### src/rtl/dvi_frame_reader.sv
// DVI timing generator that streams pixels from a frame-buffer read port.
// Sync/DE are delayed to line up with read data; underflowed pixels are blanked and counted.
module dvi_frame_reader #(
  parameter int H_ACTIVE   = 640,
  parameter int H_FP       = 16,
  parameter int H_SYNC     = 96,
  parameter int H_BP       = 48,
  parameter int V_ACTIVE   = 480,
  parameter int V_FP       = 10,
  parameter int V_SYNC     = 2,
  parameter int V_BP       = 33,
  parameter int RD_LATENCY = 2
) (
  input  logic        dvi_clk,
  input  logic        reset_n,
  input  logic        enable,
  input  logic [31:0] iData,
  input  logic        iEmpty,
  output logic        oRead,
  output logic [7:0]  oR,
  output logic [7:0]  oG,
  output logic [7:0]  oB,
  output logic        oHS,
  output logic        oVS,
  output logic        oDE,
  output logic        oFrameStart,
  output logic        oUnderflow,
  output logic [15:0] oUnderflowCnt
);

  // state     | meaning
  // IDLE      | output off, counters held at (0,0)
  // WAIT_FILL | enabled, waiting for the frame buffer to hold data
  // RUN       | timing counters running, pixels read every active cycle

  localparam int H_TOTAL = H_ACTIVE + H_FP + H_SYNC + H_BP;
  localparam int V_TOTAL = V_ACTIVE + V_FP + V_SYNC + V_BP;
  localparam int HW      = $clog2(H_TOTAL);
  localparam int VW      = $clog2(V_TOTAL);

  localparam logic [HW-1:0] H_ACT_C  = HW'(H_ACTIVE);
  localparam logic [HW-1:0] HS_BEG_C = HW'(H_ACTIVE + H_FP);
  localparam logic [HW-1:0] HS_END_C = HW'(H_ACTIVE + H_FP + H_SYNC);
  localparam logic [HW-1:0] H_LAST_C = HW'(H_TOTAL - 1);
  localparam logic [VW-1:0] V_ACT_C  = VW'(V_ACTIVE);
  localparam logic [VW-1:0] VS_BEG_C = VW'(V_ACTIVE + V_FP);
  localparam logic [VW-1:0] VS_END_C = VW'(V_ACTIVE + V_FP + V_SYNC);
  localparam logic [VW-1:0] V_LAST_C = VW'(V_TOTAL - 1);

  typedef enum logic [1:0] {IDLE, WAIT_FILL, RUN} state_t;

  typedef struct packed {
    logic ufl;
    logic fs;
    logic vs_n;
    logic hs_n;
    logic de;
  } tstage_t;

  localparam tstage_t PIPE_IDLE = 5'b00110;

  state_t          state_q, state_d;
  logic [HW-1:0]   h_q, h_d;
  logic [VW-1:0]   v_q, v_d;
  tstage_t         raw;
  tstage_t         pre;
  tstage_t         pipe_q [RD_LATENCY];
  tstage_t         pipe_d [RD_LATENCY];
  logic [23:0]     rgb_q, rgb_d;
  logic            ufl_q, ufl_d;
  logic [15:0]     ucnt_q, ucnt_d;
  logic            run;
  logic            active_raw;
  logic            flush;

  always_comb begin
    state_d = state_q;
    case (state_q)
      IDLE:      if (enable) state_d = WAIT_FILL;
      WAIT_FILL: if (!enable) state_d = IDLE;
                 else if (!iEmpty) state_d = RUN;
      RUN:       if (!enable) state_d = IDLE;
      default:   state_d = IDLE;
    endcase
  end

  // Counters only advance while staying in RUN, so every RUN entry starts at (0,0).
  always_comb begin
    h_d = '0;
    v_d = '0;
    if (state_q == RUN && state_d == RUN) begin
      if (h_q == H_LAST_C) begin
        h_d = '0;
        v_d = (v_q == V_LAST_C) ? '0 : v_q + 1'b1;
      end else begin
        h_d = h_q + 1'b1;
        v_d = v_q;
      end
    end
  end

  always_comb begin
    run        = (state_q == RUN);
    active_raw = (h_q < H_ACT_C) && (v_q < V_ACT_C);
    oRead      = run && active_raw;
    raw.de     = oRead;
    raw.hs_n   = !(run && h_q >= HS_BEG_C && h_q < HS_END_C);
    raw.vs_n   = !(run && v_q >= VS_BEG_C && v_q < VS_END_C);
    raw.fs     = run && (h_q == '0) && (v_q == '0);
    raw.ufl    = oRead && iEmpty;
  end

  // Flushing on the same edge that leaves RUN keeps stale sync/DE out of IDLE.
  always_comb begin
    flush     = (state_d != RUN);
    pipe_d[0] = raw;
    for (int i = 1; i < RD_LATENCY; i++) pipe_d[i] = pipe_q[i-1];
    if (flush) begin
      for (int i = 0; i < RD_LATENCY; i++) pipe_d[i] = PIPE_IDLE;
    end
    pre = pipe_d[RD_LATENCY-1];
  end

  // iData is captured on the edge that raises oDE, so colour and DE appear together.
  always_comb begin
    rgb_d  = (pre.de && !pre.ufl) ? iData[23:0] : 24'h0;
    ufl_d  = ufl_q | (pre.de & pre.ufl);
    ucnt_d = ucnt_q;
    if (pre.de && pre.ufl && ucnt_q != 16'hFFFF) ucnt_d = ucnt_q + 16'd1;
  end

  always_ff @(posedge dvi_clk or negedge reset_n) begin
    if (!reset_n) begin
      state_q <= IDLE;
      h_q     <= '0;
      v_q     <= '0;
      for (int i = 0; i < RD_LATENCY; i++) pipe_q[i] <= PIPE_IDLE;
      rgb_q   <= 24'h0;
      ufl_q   <= 1'b0;
      ucnt_q  <= 16'h0;
    end else begin
      state_q <= state_d;
      h_q     <= h_d;
      v_q     <= v_d;
      for (int i = 0; i < RD_LATENCY; i++) pipe_q[i] <= pipe_d[i];
      rgb_q   <= rgb_d;
      ufl_q   <= ufl_d;
      ucnt_q  <= ucnt_d;
    end
  end

  assign oDE           = pipe_q[RD_LATENCY-1].de;
  assign oHS           = pipe_q[RD_LATENCY-1].hs_n;
  assign oVS           = pipe_q[RD_LATENCY-1].vs_n;
  assign oFrameStart   = pipe_q[RD_LATENCY-1].fs;
  assign oR            = rgb_q[23:16];
  assign oG            = rgb_q[15:8];
  assign oB            = rgb_q[7:0];
  assign oUnderflow    = ufl_q;
  assign oUnderflowCnt = ucnt_q;

endmodule

### config.mk
export PLATFORM = ihp-sg13g2
export DESIGN_NAME = dvi_frame_reader
export DESIGN_NICKNAME = d
export VERILOG_FILES = /design/src/rtl/dvi_frame_reader.sv
export SDC_FILE = /design/constraint.sdc
export NUM_CORES = 1
export LEC_CHECK = 0
export BUFFER_PORTS_ARGS = -buffer_cell sg13g2_buf_2
export CAP_MARGIN = 10
export CORE_ASPECT_RATIO = 1.25
export CORE_UTILIZATION = 35
export CTS_CLUSTER_DIAMETER = 30
export DETAILED_ROUTE_END_ITERATION = 10
export SETUP_SLACK_MARGIN = 0.5
export SYNTH_ARGS = -nofsm -noshare
export SYNTH_HDL_FRONTEND = slang
export SYNTH_SLANG_ARGS = --single-unit
### constraint.sdc
create_clock -name dvi_clk -period 1.04 [get_ports dvi_clk]
set_input_delay 0 -clock dvi_clk [delete_from_list [all_inputs] [get_ports dvi_clk]]
set_output_delay 0 -clock dvi_clk [all_outputs]
set_load 0.005 [all_outputs]
### ihp-sg13g2_excerpts/config.mk
# From ihp-sg13g2/config.mk (excerpt)
# A value set with ?= is a default, which the design's own settings replace.
export DONT_USE_CELLS += \
sg13g2_lgcp_1 \
sg13g2_sighold \
sg13g2_slgcp_1 \
sg13g2_dfrbp_2
export CORE_MARGIN ?= 17.5
export PLACE_DENSITY ?= 0.65
export MIN_ROUTING_LAYER    ?= Metal2
export MAX_ROUTING_LAYER    ?= Metal5
### ihp-sg13g2_excerpts/tech.lef
# From ihp-sg13g2/lef/sg13g2_tech.lef (excerpt)
LAYER Metal2
  TYPE ROUTING ;
  DIRECTION VERTICAL ;
  PITCH 0.48 ;
  WIDTH 0.20 ;
END Metal2
LAYER Metal3
  TYPE ROUTING ;
  DIRECTION HORIZONTAL ;
  PITCH 0.42 ;
  WIDTH 0.20 ;
END Metal3
LAYER Metal4
  TYPE ROUTING ;
  DIRECTION VERTICAL ;
  PITCH 0.48 ;
  WIDTH 0.20 ;
END Metal4
LAYER Metal5
  TYPE ROUTING ;
  DIRECTION HORIZONTAL ;
  PITCH 0.42 ;
  WIDTH 0.20 ;
END Metal5
# From ihp-sg13g2/lef/sg13g2_stdcell.lef (excerpt)
SITE CoreSite
  CLASS CORE ;
  SIZE 0.48 BY 3.78 ;
END CoreSite
### ihp-sg13g2_excerpts/setRC.tcl
# From ihp-sg13g2/setRC.tcl (excerpt)
# kohm/um and pF/um, for estimates until the routed wires are extracted.
set_layer_rc -layer Metal2 -resistance 2.53519E-03 -capacitance 1.69121E-04
set_layer_rc -layer Metal3 -resistance 1.54329E-03 -capacitance 1.82832E-04
set_layer_rc -layer Metal4 -resistance 6.31424E-04 -capacitance 1.66454E-04
set_layer_rc -layer Metal5 -resistance 6.84051E-04 -capacitance 8.57431E-05
set_wire_rc -signal -resistance 2.07259E-03 -capacitance 1.73072E-04
set_wire_rc -clock -resistance 2.48603E-03 -capacitance 1.44812E-04
### ihp-sg13g2_excerpts/cells.lib
/* Parts of the Liberty data used for synthesis and timing (excerpt, values as in the source). It
   holds, for a selection of cell families, the type with the most instances after synthesis of the
   first run. Some cells of the worst setup path after synthesis of the first run are included. Some
   of that path's arcs have their delay table, in full. Other cells, attributes and tables are
   omitted. */
/* ihp-sg13g2/lib/sg13g2_stdcell_typ_1p20V_25C.lib */
library (sg13g2_stdcell_typ_1p20V_25C) {
  delay_model : table_lookup;
  capacitive_load_unit (1,pf);
  leakage_power_unit : "1pW";
  time_unit : "1ns";
  voltage_unit : "1V";
  input_threshold_pct_fall : 50;
  input_threshold_pct_rise : 50;
  nom_temperature : 25;
  nom_voltage : 1.2;
  output_threshold_pct_fall : 50;
  output_threshold_pct_rise : 50;
  slew_lower_threshold_pct_fall : 20;
  slew_lower_threshold_pct_rise : 20;
  slew_upper_threshold_pct_fall : 80;
  slew_upper_threshold_pct_rise : 80;
  operating_conditions (sg13g2_stdcell_typ_1p20V_25C) {
    process : 1;
    temperature : 25;
    voltage : 1.2;
  }
  lu_table_template (TIMING_DELAY_7x7ds1) {
    variable_1 : input_net_transition;
    variable_2 : total_output_net_capacitance;
  }
  cell (sg13g2_and2_1) {
    area : 9.072;
    cell_leakage_power : 137.61;
    pin (X) {
      direction : "output";
      function : "(A*B)";
    }
    pin (A) {
      direction : "input";
      capacitance : 0.00254256;
      rise_capacitance : 0.00254437;
      fall_capacitance : 0.00254074;
    }
    pin (B) {
      direction : "input";
      capacitance : 0.00253612;
      rise_capacitance : 0.0025895;
      fall_capacitance : 0.00248274;
    }
  }
  cell (sg13g2_dfrbpq_1) {
    area : 48.9888;
    cell_leakage_power : 510.516;
    pin (Q) {
      direction : "output";
      function : "IQ";
      timing () {
        related_pin : "CLK";
        timing_sense : non_unate;
        timing_type : rising_edge;
        cell_rise (TIMING_DELAY_7x7ds1) {
          index_1 ("0.0186, 0.0966, 0.174, 0.3294, 0.6408, 1.263, 2.5074");
          index_2 ("0.001, 0.0234, 0.039, 0.0648, 0.108, 0.18, 0.3");
          values ( \
            "0.156312, 0.221556, 0.264872, 0.336742, 0.456284, 0.655461, 0.98727", \
            "0.193883, 0.259702, 0.303134, 0.374646, 0.494267, 0.693571, 1.02603", \
            "0.219552, 0.28525, 0.328671, 0.400172, 0.519756, 0.718981, 1.05283", \
            "0.258003, 0.323679, 0.367198, 0.438686, 0.558207, 0.75734, 1.0894", \
            "0.313349, 0.378983, 0.422406, 0.494019, 0.613563, 0.812697, 1.14462", \
            "0.389671, 0.455303, 0.498808, 0.570266, 0.689911, 0.889149, 1.22102", \
            "0.492522, 0.55849, 0.601935, 0.673454, 0.793027, 0.992345, 1.32417" \
          );
        }
      }
    }
    pin (CLK) {
      direction : "input";
      capacitance : 0.00276968;
      rise_capacitance : 0.00296935;
      fall_capacitance : 0.00253673;
    }
    pin (D) {
      direction : "input";
      capacitance : 0.00141962;
      rise_capacitance : 0.00140953;
      fall_capacitance : 0.00142972;
    }
    pin (RESET_B) {
      direction : "input";
      capacitance : 0.00508666;
      rise_capacitance : 0.00509659;
      fall_capacitance : 0.00507838;
    }
    ff (IQ,IQN) {
      clear : "RESET_B'";
      clocked_on : "CLK";
      next_state : "D";
    }
  }
  cell (sg13g2_nand4_1) {
    area : 10.8864;
    pin (Y) {
      direction : "output";
      function : "!(A*B*C*D)";
      timing () {
        related_pin : "B";
        timing_sense : negative_unate;
        timing_type : combinational;
        cell_fall (TIMING_DELAY_7x7ds1) {
          index_1 ("0.0186, 0.0966, 0.174, 0.3294, 0.6408, 1.263, 2.5074");
          index_2 ("0.001, 0.0234, 0.039, 0.0648, 0.108, 0.18, 0.3");
          values ( \
            "0.0712232, 0.249198, 0.371532, 0.573904, 0.912287, 1.4768, 2.41725", \
            "0.0971045, 0.281225, 0.404159, 0.607289, 0.945852, 1.51009, 2.45048", \
            "0.115536, 0.311595, 0.435433, 0.638403, 0.97753, 1.54208, 2.48256", \
            "0.142168, 0.366828, 0.495835, 0.701153, 1.0408, 1.60588, 2.54714", \
            "0.179651, 0.458491, 0.602686, 0.821321, 1.16821, 1.73442, 2.67545", \
            "0.235331, 0.597597, 0.774187, 1.02576, 1.4034, 1.98936, 2.93715", \
            "0.322433, 0.80121, 1.02814, 1.34115, 1.78887, 2.44142, 3.4374" \
          );
        }
      }
    }
    pin (A) {
      direction : "input";
      capacitance : 0.00287103;
      rise_capacitance : 0.00290247;
      fall_capacitance : 0.00283958;
    }
    pin (B) {
      direction : "input";
      capacitance : 0.00301034;
      rise_capacitance : 0.00310698;
      fall_capacitance : 0.00291369;
    }
    pin (C) {
      direction : "input";
      capacitance : 0.00302907;
      rise_capacitance : 0.00313842;
      fall_capacitance : 0.00291972;
    }
    pin (D) {
      direction : "input";
      capacitance : 0.00299934;
      rise_capacitance : 0.00312127;
      fall_capacitance : 0.00287742;
    }
  }
  cell (sg13g2_nor2_1) {
    area : 7.2576;
    cell_leakage_power : 82.9235;
    pin (Y) {
      direction : "output";
      function : "!(A+B)";
    }
    pin (A) {
      direction : "input";
      capacitance : 0.00304068;
      rise_capacitance : 0.00301218;
      fall_capacitance : 0.00306918;
    }
    pin (B) {
      direction : "input";
      capacitance : 0.00291906;
      rise_capacitance : 0.00299277;
      fall_capacitance : 0.00284534;
    }
  }
}
* The excerpt's cells in the synthesized netlist of the first run
Cells by type:
- dfrbpq_1 | count 72, total area 3527.2 µm²
- and2_1 | count 39, total area 353.8 µm²
- nor2_1 | count 23, total area 166.9 µm²
- nand4_1 | count 15, total area 163.3 µm²
- other types (27) | count 125, total area 1375.3 µm²
- total | count 274, total area 5586.5 µm²

* Cell delays on the worst setup path before layout of the first run
No wires, ideal clock.
Start of the path: kind register -> register, clock arrival at the launching flip-flop 0.0000 ns
Arcs:
- dfrbpq_1 | timing arc CLK->Q, edge in and out rise->rise, slew at the input 0.0000 ns, load 0.0202 pF, cell delay 0.2032 ns
- and4_1 | timing arc C->X, edge in and out rise->rise, slew at the input 0.0908 ns, load 0.0108 pF, cell delay 0.1984 ns
- and2_1 | timing arc B->X, edge in and out rise->rise, slew at the input 0.0689 ns, load 0.0039 pF, cell delay 0.0996 ns
- buf_4 | timing arc A->X, edge in and out rise->rise, slew at the input 0.0319 ns, load 0.0268 pF, cell delay 0.0991 ns
- nand4_1 | timing arc B->Y, edge in and out rise->fall, slew at the input 0.0441 ns, load 0.0119 pF, cell delay 0.1674 ns
- o21ai_1 | timing arc A1->Y, edge in and out fall->rise, slew at the input 0.1680 ns, load 0.0028 pF, cell delay 0.1264 ns
- a21o_1 | timing arc A2->X, edge in and out rise->rise, slew at the input 0.0794 ns, load 0.0014 pF, cell delay 0.1119 ns
End of the path: data arrival time 1.0060 ns, required time 0.9230 ns, setup slack -0.0830 ns

==> impl_results.md, run 1 <==
- CP Depth: 8
- Minimum clock period after layout: 1150 ps
- Cell depth of the worst flop-to-flop path: 8
- Result of the run: finished, violations left
- Maximum vdd drop: 10.5 mV
- Number of slew-limit violations in the final report: 0
- Register bit total from synthesis: 72
- Row count: 36
- Setup repair after global routing missed its margin: yes
- Count of cell types in the netlist: 31
- Clk slew on worst S/H paths: 40 ps
- Most area-consuming cells after synthesis: dfrbpq_1 (63%), and2_1 (6.3%), xnor2_1 (5.2%)
- Worst Setup SP: state_q[0]
- Dpl cell area: 6940 µm²
- GR Overflow Total: 0
- Initial antenna violation count: 0
- Pins over their fanout limit: 1
- Drt drc: 0
- Slew at the pin closest to its max-slew limit: 234 ps
- Share of cells above drive strength 1: 39.2%
- Cells after DPL: 429
- Starting density of the core: 36.6%
- Static leakage: 485 nW
- Placement-stage worst setup slack: -82.5 ps
- Final routed wire length divided by cell count: 22.9 µm
- Top-level port count: 82
- # setup viols final: 49
- Final Non-Filler Cells: 525
- Critical-path top delay cell: dfrbpq_2
- Final hold violation count: 0
- Post-synthesis area per instance: 20.4 µm²
- Crit path kind: reg -> reg
- H-tree levels: 4
- Critical Path Most Common Cell: buf_2
- Yosys synthesis warning count: 1
- Source of the worst register-to-register timing path: state_q[0]
- Required @ worst endpoint: 1260 ps
- Number of design-rule violations left by the first detailed-router iteration: 115
- Final critical-path share of the clock period: 111%
- Vertical die dimension: 176 µm
- Vias per cell: 5.23
- Minimum setup slack in the final design: -114 ps
- Top cell type's share of synthesized area: 63.1%
- CTS root buffer: buf_4
- Number of inserted diodes: 0
- All-layer global routing usage: 6.36%
- Summed instance area of the synthesized netlist: 5590 µm²
- Drt first pass iters: 4
- Global placer's final weighted congestion: 0.471
- Buffer depth of the longest clock path: 2
- Number of buffers inserted during clock tree synthesis: 17
- Top routing layer in use: Metal4
- Detailed-placement wirelength estimate: 8330 µm
- Total of fill cells in the finished design: 796
- Failing checks: fanout limit, setup timing
- Count of buffers from port buffering: 73
- Total negative slack for setup checks: -2920 ps
- Chain of cells forming the critical path: buf_2, nor2b_2, a22oi_1, buf_2, nor3_2, buf_8, nand4_1, xnor2_1
- Detailed Route WL: 12,000 µm
- Maxcap violations: 0
- Max FO, Critical Path: 8
- Share of the core filled with cells in the final layout: 57.0%
- Die width: 148 µm
- Cell class contributing the biggest share of worst-path delay: buffers and inverters
- Number of antenna-violating nets in the routed design: 0
- TritonCTS clock tree: built
- Overall via count from detail_route: 2,748
- Taps Inserted: 0
- Power per unit of standard cell area: 694 nW/µm²
- Instance count of the mapped netlist: 274
- Metal4 layer wire length in the routed design: 366 µm
- Cell type contributing the most total cell area after synthesis: dfrbpq_1
- Finished layout cell area: 8710 µm²
- Global-route wire length before repair: 18,500 µm
- WL Metal2: 7160 µm
- Layout Skew: 9.05 ps
- Synth-to-Final Area Change: 55.9%
- Worst min-delay path class: in -> async
- Net count after synthesis: 310
- Number of global-route vias before repair: 2,919
- Fmax achieved: 0.867 GHz
- Number of nets at the end of the flow: 548
- Sequential share of the synthesized area: 63.1%
- Largest net degree at the start of global routing: 17
- Worst setup SP type: flop
- Clock tree sinks: 72
- Core Area: 15,300 µm²
- Metal3 routed wirelength: 4480 µm
- Die area: 26,100 µm²
- Critical Path End Type: flop
- Critical path arrival: 1370 ps
- Latest clock arrival within the worst-skew pair: 340 ps
- Stage delay of the slowest cell on the critical path: 190 ps
- Relative slew margins: 90.7%
- CP bufs+invs: 3
[repair_timing]
action | CTS | global route
setup buffers | 21 | 15
gates resized for setup | 61 | 39
endpoints found under the setup margin | 118 | 118
gates cloned | 0 | 0
pin swaps | 25 | 11
hold endpoints to repair | 28 | 0
hold buffers | 28 | 0
[kinds of logic (layout without fill, tap and decap cells)]
family / Yosys count / in the layout / synth area share [%]
DFF: 72 / 72 / 63.1
xor gates and xnor gates: 25 / 25 / 6.50
and+or+nand+nor: 149 / 149 / 25.0
buffers and inverters: 13 / 264 / 2.24
muxes: 3 / 3 / 0.974
AOI/OAI and AO/OA: 12 / 12 / 2.11
[per-layer routing]
| metal | up-vias | global-route usage [%] |
|---|---|---|
| Metal2 | 1198 | 17.0 |
| Metal4 | 0 | 0.192 |
| Metal5 | - | 0 |
| Metal1 | 1491 | - |
| Metal3 | 59 | 9.17 |
[registers in the layout, indices dropped and copies added, names as in the netlist]
| name | cells |
|---|---|
| state_q | 2 |
| pipe_q | 5 |
| rgb_q | 24 |
| oDE | 1 |
| oUnderflowCnt | 16 |
| oFrameStart | 1 |
| oHS | 1 |
| oVS | 1 |
| v_q | 10 |
| oUnderflow | 1 |
| h_q | 10 |
[worst paths after layout]
path                                     end  slack (ps)
setup / recovery           oUnderflowCnt[10]        -110
hold reg to reg                  oFrameStart         250
setup reg to reg           oUnderflowCnt[10]        -110
max in group asynchronous             h_q[2]         640
min in group dvi_clk                  v_q[8]          60
hold / removal                        h_q[8]          30
[per-stage QoR]
stage	total power [W]	hold WS, ps
floorplan	0.00383	85.8
global placement	0.00392	157
detailed placement	0.00393	157
CTS	0.00607	25.4
global route	0.00624	16.2
finish	0.00604	30.6
[power breakdown]
part	internal, W	switching, W
Sequential	0.00376	0.00000331
Clock	0.00126	0.000777
Combinational	0.000155	0.0000905
[synth_stat cells]
cell type  instances
o21ai_1            7
nand2b_1           4
and4_1             4
a21oi_1            2
dfrbpq_1          72
and2_1            39
buf_4              1
nor2b_2            2
and3_1             2
nor3_1             5
mux2_1             3
xnor2_1           20
nor4_1            11
nor4_2             1
a21o_1             2
inv_1              7
nor2b_1            4
xor2_1             5
buf_1              2
nor2_1            23
inv_4              1
nand3_1           13
nand2_1           17
buf_8              2
nand4_1           15
or2_1              3
and2_2             1
nand3b_1           3
a22oi_1            1
or3_1              1
nor3_2             1
[layout make-up]
cell class              instances  area (µm²)  share of cell area (%)
flip-flops and latches         72        3570                    40.9
inverters                       8        52.6                   0.604
clock inverters                 8        43.5                   0.500
repair buffers                224        2480                    28.5
clock buffers                  24         443                    5.08
multi-input cells             189        2130                    24.4
[layout by cell type (no fill, tap or decap), types with 7 or more instances in the layout]
master,netlist,routed
buf_1,2,74
buf_8,2,33
nor4_2,1,11
dfrbpq_2,0,21
nand2_1,17,12
nand3_1,13,13
dlygate4sd3_1,0,28
dfrbpq_1,72,51
xnor2_1,20,20
nand4_1,15,15
nor2_2,0,11
inv_1,7,13
nor2_1,23,12
buf_2,0,107
and2_1,39,38
o21ai_1,7,7
(Power assumes the default switching activity.)
==> inputs of run 2 (changes only) <==
--- a/config.mk
+++ b/config.mk
@@ -8,9 +8,10 @@
 export BUFFER_PORTS_ARGS = -buffer_cell sg13g2_buf_2
 export CAP_MARGIN = 10
 export CORE_ASPECT_RATIO = 1.25
-export CORE_UTILIZATION = 35
+export CORE_UTILIZATION = 45
 export CTS_CLUSTER_DIAMETER = 30
 export DETAILED_ROUTE_END_ITERATION = 10
+export PLACE_DENSITY = 0.73
 export SETUP_SLACK_MARGIN = 0.5
 export SYNTH_ARGS = -nofsm -noshare
 export SYNTH_HDL_FRONTEND = slang
==> run 2 against run 1 <==
The flow finishes with violations (hold timing, fanout limit, setup timing). Cell count increased by 2.5%. Count of clock-buffer cells in the layout unchanged. Die area decreased by 18%. Global-route usage increased by 1.8 points. Total power increased by 1.2%. Sequential power about the same. Largest cell class unchanged. Largest power group unchanged.
==> impl_results.md, run 2 (synthesized netlist as in run 1, its figures left out) <==
- Clock tree sinks: 72 (unchanged)
- Setup slack, reg-to-reg: -320 ps (-210 ps)
- Worst min-delay path class: in -> reg
- Critical path arrival: 1540 ps (+170 ps)
- Slew at the pin closest to its max-slew limit: 251 ps (+16.6 ps)
- Pwr Total: 0.00612 W (+1.2%)
- Overall via count from detail_route: 3,292 (+20%)
- CP bufs+invs: 2 (-1)
- Relative slew margins: 90.0% (-0.66 points)
- Vertical die dimension: 160 µm (-9.5%)
- Clk slew on worst S/H paths: 40 ps (about the same)
- Source of the worst register-to-register timing path: state_q[1]
- Number of design-rule violations left by the first detailed-router iteration: 283 (+150%)
- Static leakage: 292 nW (-40%)
- Core Area: 12,000 µm² (-21%)
- Worst-case hold slack: -144 ps (-174 ps)
- Share of cells above drive strength 1: 38.3% (-0.95 points)
- Number of global-route vias before repair: 2,783 (-4.7%)
- Metal3 routed wirelength: 5500 µm (+23%)
- Minimum clock period after layout: 1360 ps (+210 ps)
- Total of fill cells in the finished design: 422 (-47%)
- WL Metal2: 9320 µm (+30%)
- Top-level port count: 82 (unchanged)
- Final routed wire length divided by cell count: 30.3 µm (+33%)
- Number of inserted diodes: 0 (unchanged)
- Area of combinational cells with multiple inputs: 2140 µm² (+0.60%)
- Critical Path End Type: flop
- Layout Skew: 5.94 ps (-3.11 ps)
- Die area: 21,500 µm² (-18%)
- GR Overflow Total: 0 (unchanged)
- Detailed Route WL: 16,300 µm (+36%)
- CTS root buffer: buf_4
- Cell depth of the worst flop-to-flop path: 7 (-1)
- Largest net degree at the start of global routing: 17 (unchanged)
- Required @ worst endpoint: 1210 ps (-50 ps)
- Minimum setup slack in the final design: -324 ps (-210 ps)
- Number of antenna-violating nets in the routed design: 0 (unchanged)
- Number of nets at the end of the flow: 561 (+2.4%)
- Max FO, Critical Path: 6 (-2)
- Clock share of power: 34.4% (+0.7 points)
- Reg-to-reg endpoint: oUnderflowCnt[10]
- Number of slew-limit violations in the final report: 0 (unchanged)
- Hold Path Origin: iEmpty
- Latest clock arrival within the worst-skew pair: 340 ps (about the same)
- Max FFs per register: 24 (unchanged)
- Die width: 135 µm (-9.0%)
- Switching power summed over all nets: 0.000956 W (+9.8%)
- Worst setup SP type: flop
- Detailed-placement wirelength estimate: 8150 µm (-2.1%)
- Buffer depth of the longest clock path: 2 (unchanged)
- Placement-stage worst setup slack: -127 ps (-44.5 ps)
- All-layer global routing usage: 8.15% (+1.8 points)
- Critical-path top delay cell: dfrbpq_1
- Final critical-path share of the clock period: 131% (+20 points)
- Failing checks: hold timing, fanout limit, setup timing
- Area used by sequential logic in the layout: 3570 µm² (unchanged)
- Pins over their fanout limit: 1 (unchanged)
- Crit path kind: reg -> reg
- Synth-to-Final Area Change: 60.5%
- Register with the highest flop count: rgb_q
- Cell-internal power: 0.00516 W (-0.21%)
- Drt first pass iters: 5 (+1)
- Global placer's final weighted congestion: 0.452 (-4.0%)
- Power per unit of standard cell area: 682 nW/µm² (-1.7%)
- Metal4 layer wire length in the routed design: 1490 µm (+310%)
- Maxcap violations: 0 (unchanged)
- Total negative slack for setup checks: -5880 ps (-2960 ps)
- Taps Inserted: 0 (unchanged)
- Maximum vdd drop: 7.62 mV (-27%)
- Cell class contributing the biggest share of worst-path delay: simple AND/OR/NAND/NOR gates
- Switching portion of total power: 15.6% (+1.2 points)
- Global-route wire length before repair: 19,200 µm (+3.9%)
- Commonest cells after routing, fill and taps aside: buf_2 (93), buf_1 (87), dfrbpq_1 (51)
- Fmax achieved: 0.733 GHz (-15%)
- Capture endpoint of the worst hold path: pipe_q[9]
- Number of buffers inserted during clock tree synthesis: 17 (unchanged)
- Initial antenna violation count: 0 (unchanged)
- Chain of cells forming the critical path: nor2b_2, a22oi_1, buf_4, nor3_2, buf_2, nand4_1, xnor2_1
- Part of the total power dissipated in combinational logic: 4.1% (about the same)
- Stage delay of the slowest cell on the critical path: 200 ps (about the same)
- Starting density of the core: 46.5% (+9.9 points)
- Count of buffers from port buffering: 73 (unchanged)
- TritonCTS clock tree: built
- # setup viols final: 51 (+4.1%)
- H-tree levels: 4 (unchanged)
- Worst Hold Path Cells: 2
- Setup repair after global routing missed its margin: yes
- Drt drc: 0 (unchanged)
- Sequential share of power: 61.5% (-0.8 points)
- Most common cell after layout, fill and taps aside: buf_2
- Final hold violation count: 2 (+2)
- Result of the run: finished, violations left
- Row count: 32 (-11%)
- Vias per cell: 6.12 (+17%)
## run 2: cell count changes in the layout (fill, tap and decap cells not counted), sizes merged
cell         previous run  this run
buf                   220       230
dlygate4sd3            28        31
## run 2: worst max path at each step
| stage | start | endpoint | cells after the start |
|---|---|---|---|
| 4_1_cts | state_q[0] | oUnderflowCnt[10] | 7 |
| 5_1_grt | state_q[1] | oUnderflowCnt[15] | 8 |
| 3_3_place_gp | state_q[0] | oUnderflowCnt[14] | 6 |
| 3_5_place_dp | state_q[0] | oUnderflowCnt[12] | 7 |
| 2_1_floorplan | state_q[1] | rgb_q[10] | 7 |
| 6_report | state_q[1] | oUnderflowCnt[10] | 7 |
## run 2: worst register-to-register path: cells and delay by family (launching register included)
kind / cells / stage delay (ps)
buf+inv: 2 / 260
simple gates: 3 / 400
flops: 1 / 200
compound gates: 1 / 150
xor+xnor: 1 / 190
## run 2: power groups by stage
stage | Combinational [W] | Clock [W] | Sequential, W
after global placement | 0.000122 | 0 | 0.00380
after detailed placement | 0.000125 | 0 | 0.00380
after floorplan | 0.0000274 | 0 | 0.00380
after global routing | 0.000266 | 0.00225 | 0.00376
after CTS | 0.000206 | 0.00207 | 0.00376
final | 0.000249 | 0.00211 | 0.00376
## run 2: layout make-up
class	instances	share of cell area [%]
clock buffer	24	4.94
clock inverter	8	0.486
inverter	8	0.567
multi-input combinational	189	23.9
sequential	72	39.8
timing repair buffer	237	30.4
## run 2: what timing repair did
action / 4_1_cts / 5_1_grt
pin swaps: 27 / 23
endpoints found under the setup margin: 118 / 118
setup buffers: 27 / 26
hold buffers: 27 / 4
gates resized for setup: 60 / 45
endpoints found under the hold margin: 28 / 11
## run 2: per-stage QoR
| stage | instances | cell area [µm²] | util [%] |
|---|---|---|---|
| global route | 538 | 8970 | 74.6 |
| CTS | 508 | 8320 | 69.2 |
| global placement | 422 | 6880 | 57.2 |
| finish | 538 | 8970 | 74.6 |
| detailed placement | 422 | 6880 | 57.2 |
| floorplan | 274 | 5710 | - |
## run 2: metal layers
layer / global-route usage (%) / share of wire (%) / up-vias
Metal1: - / - / 1519
Metal2: 24.0 / 57 / 1562
Metal3: 9.97 / 34 / 211
Metal4: 0.105 / 9.1 / 0
Metal5: 0 / 0 / -
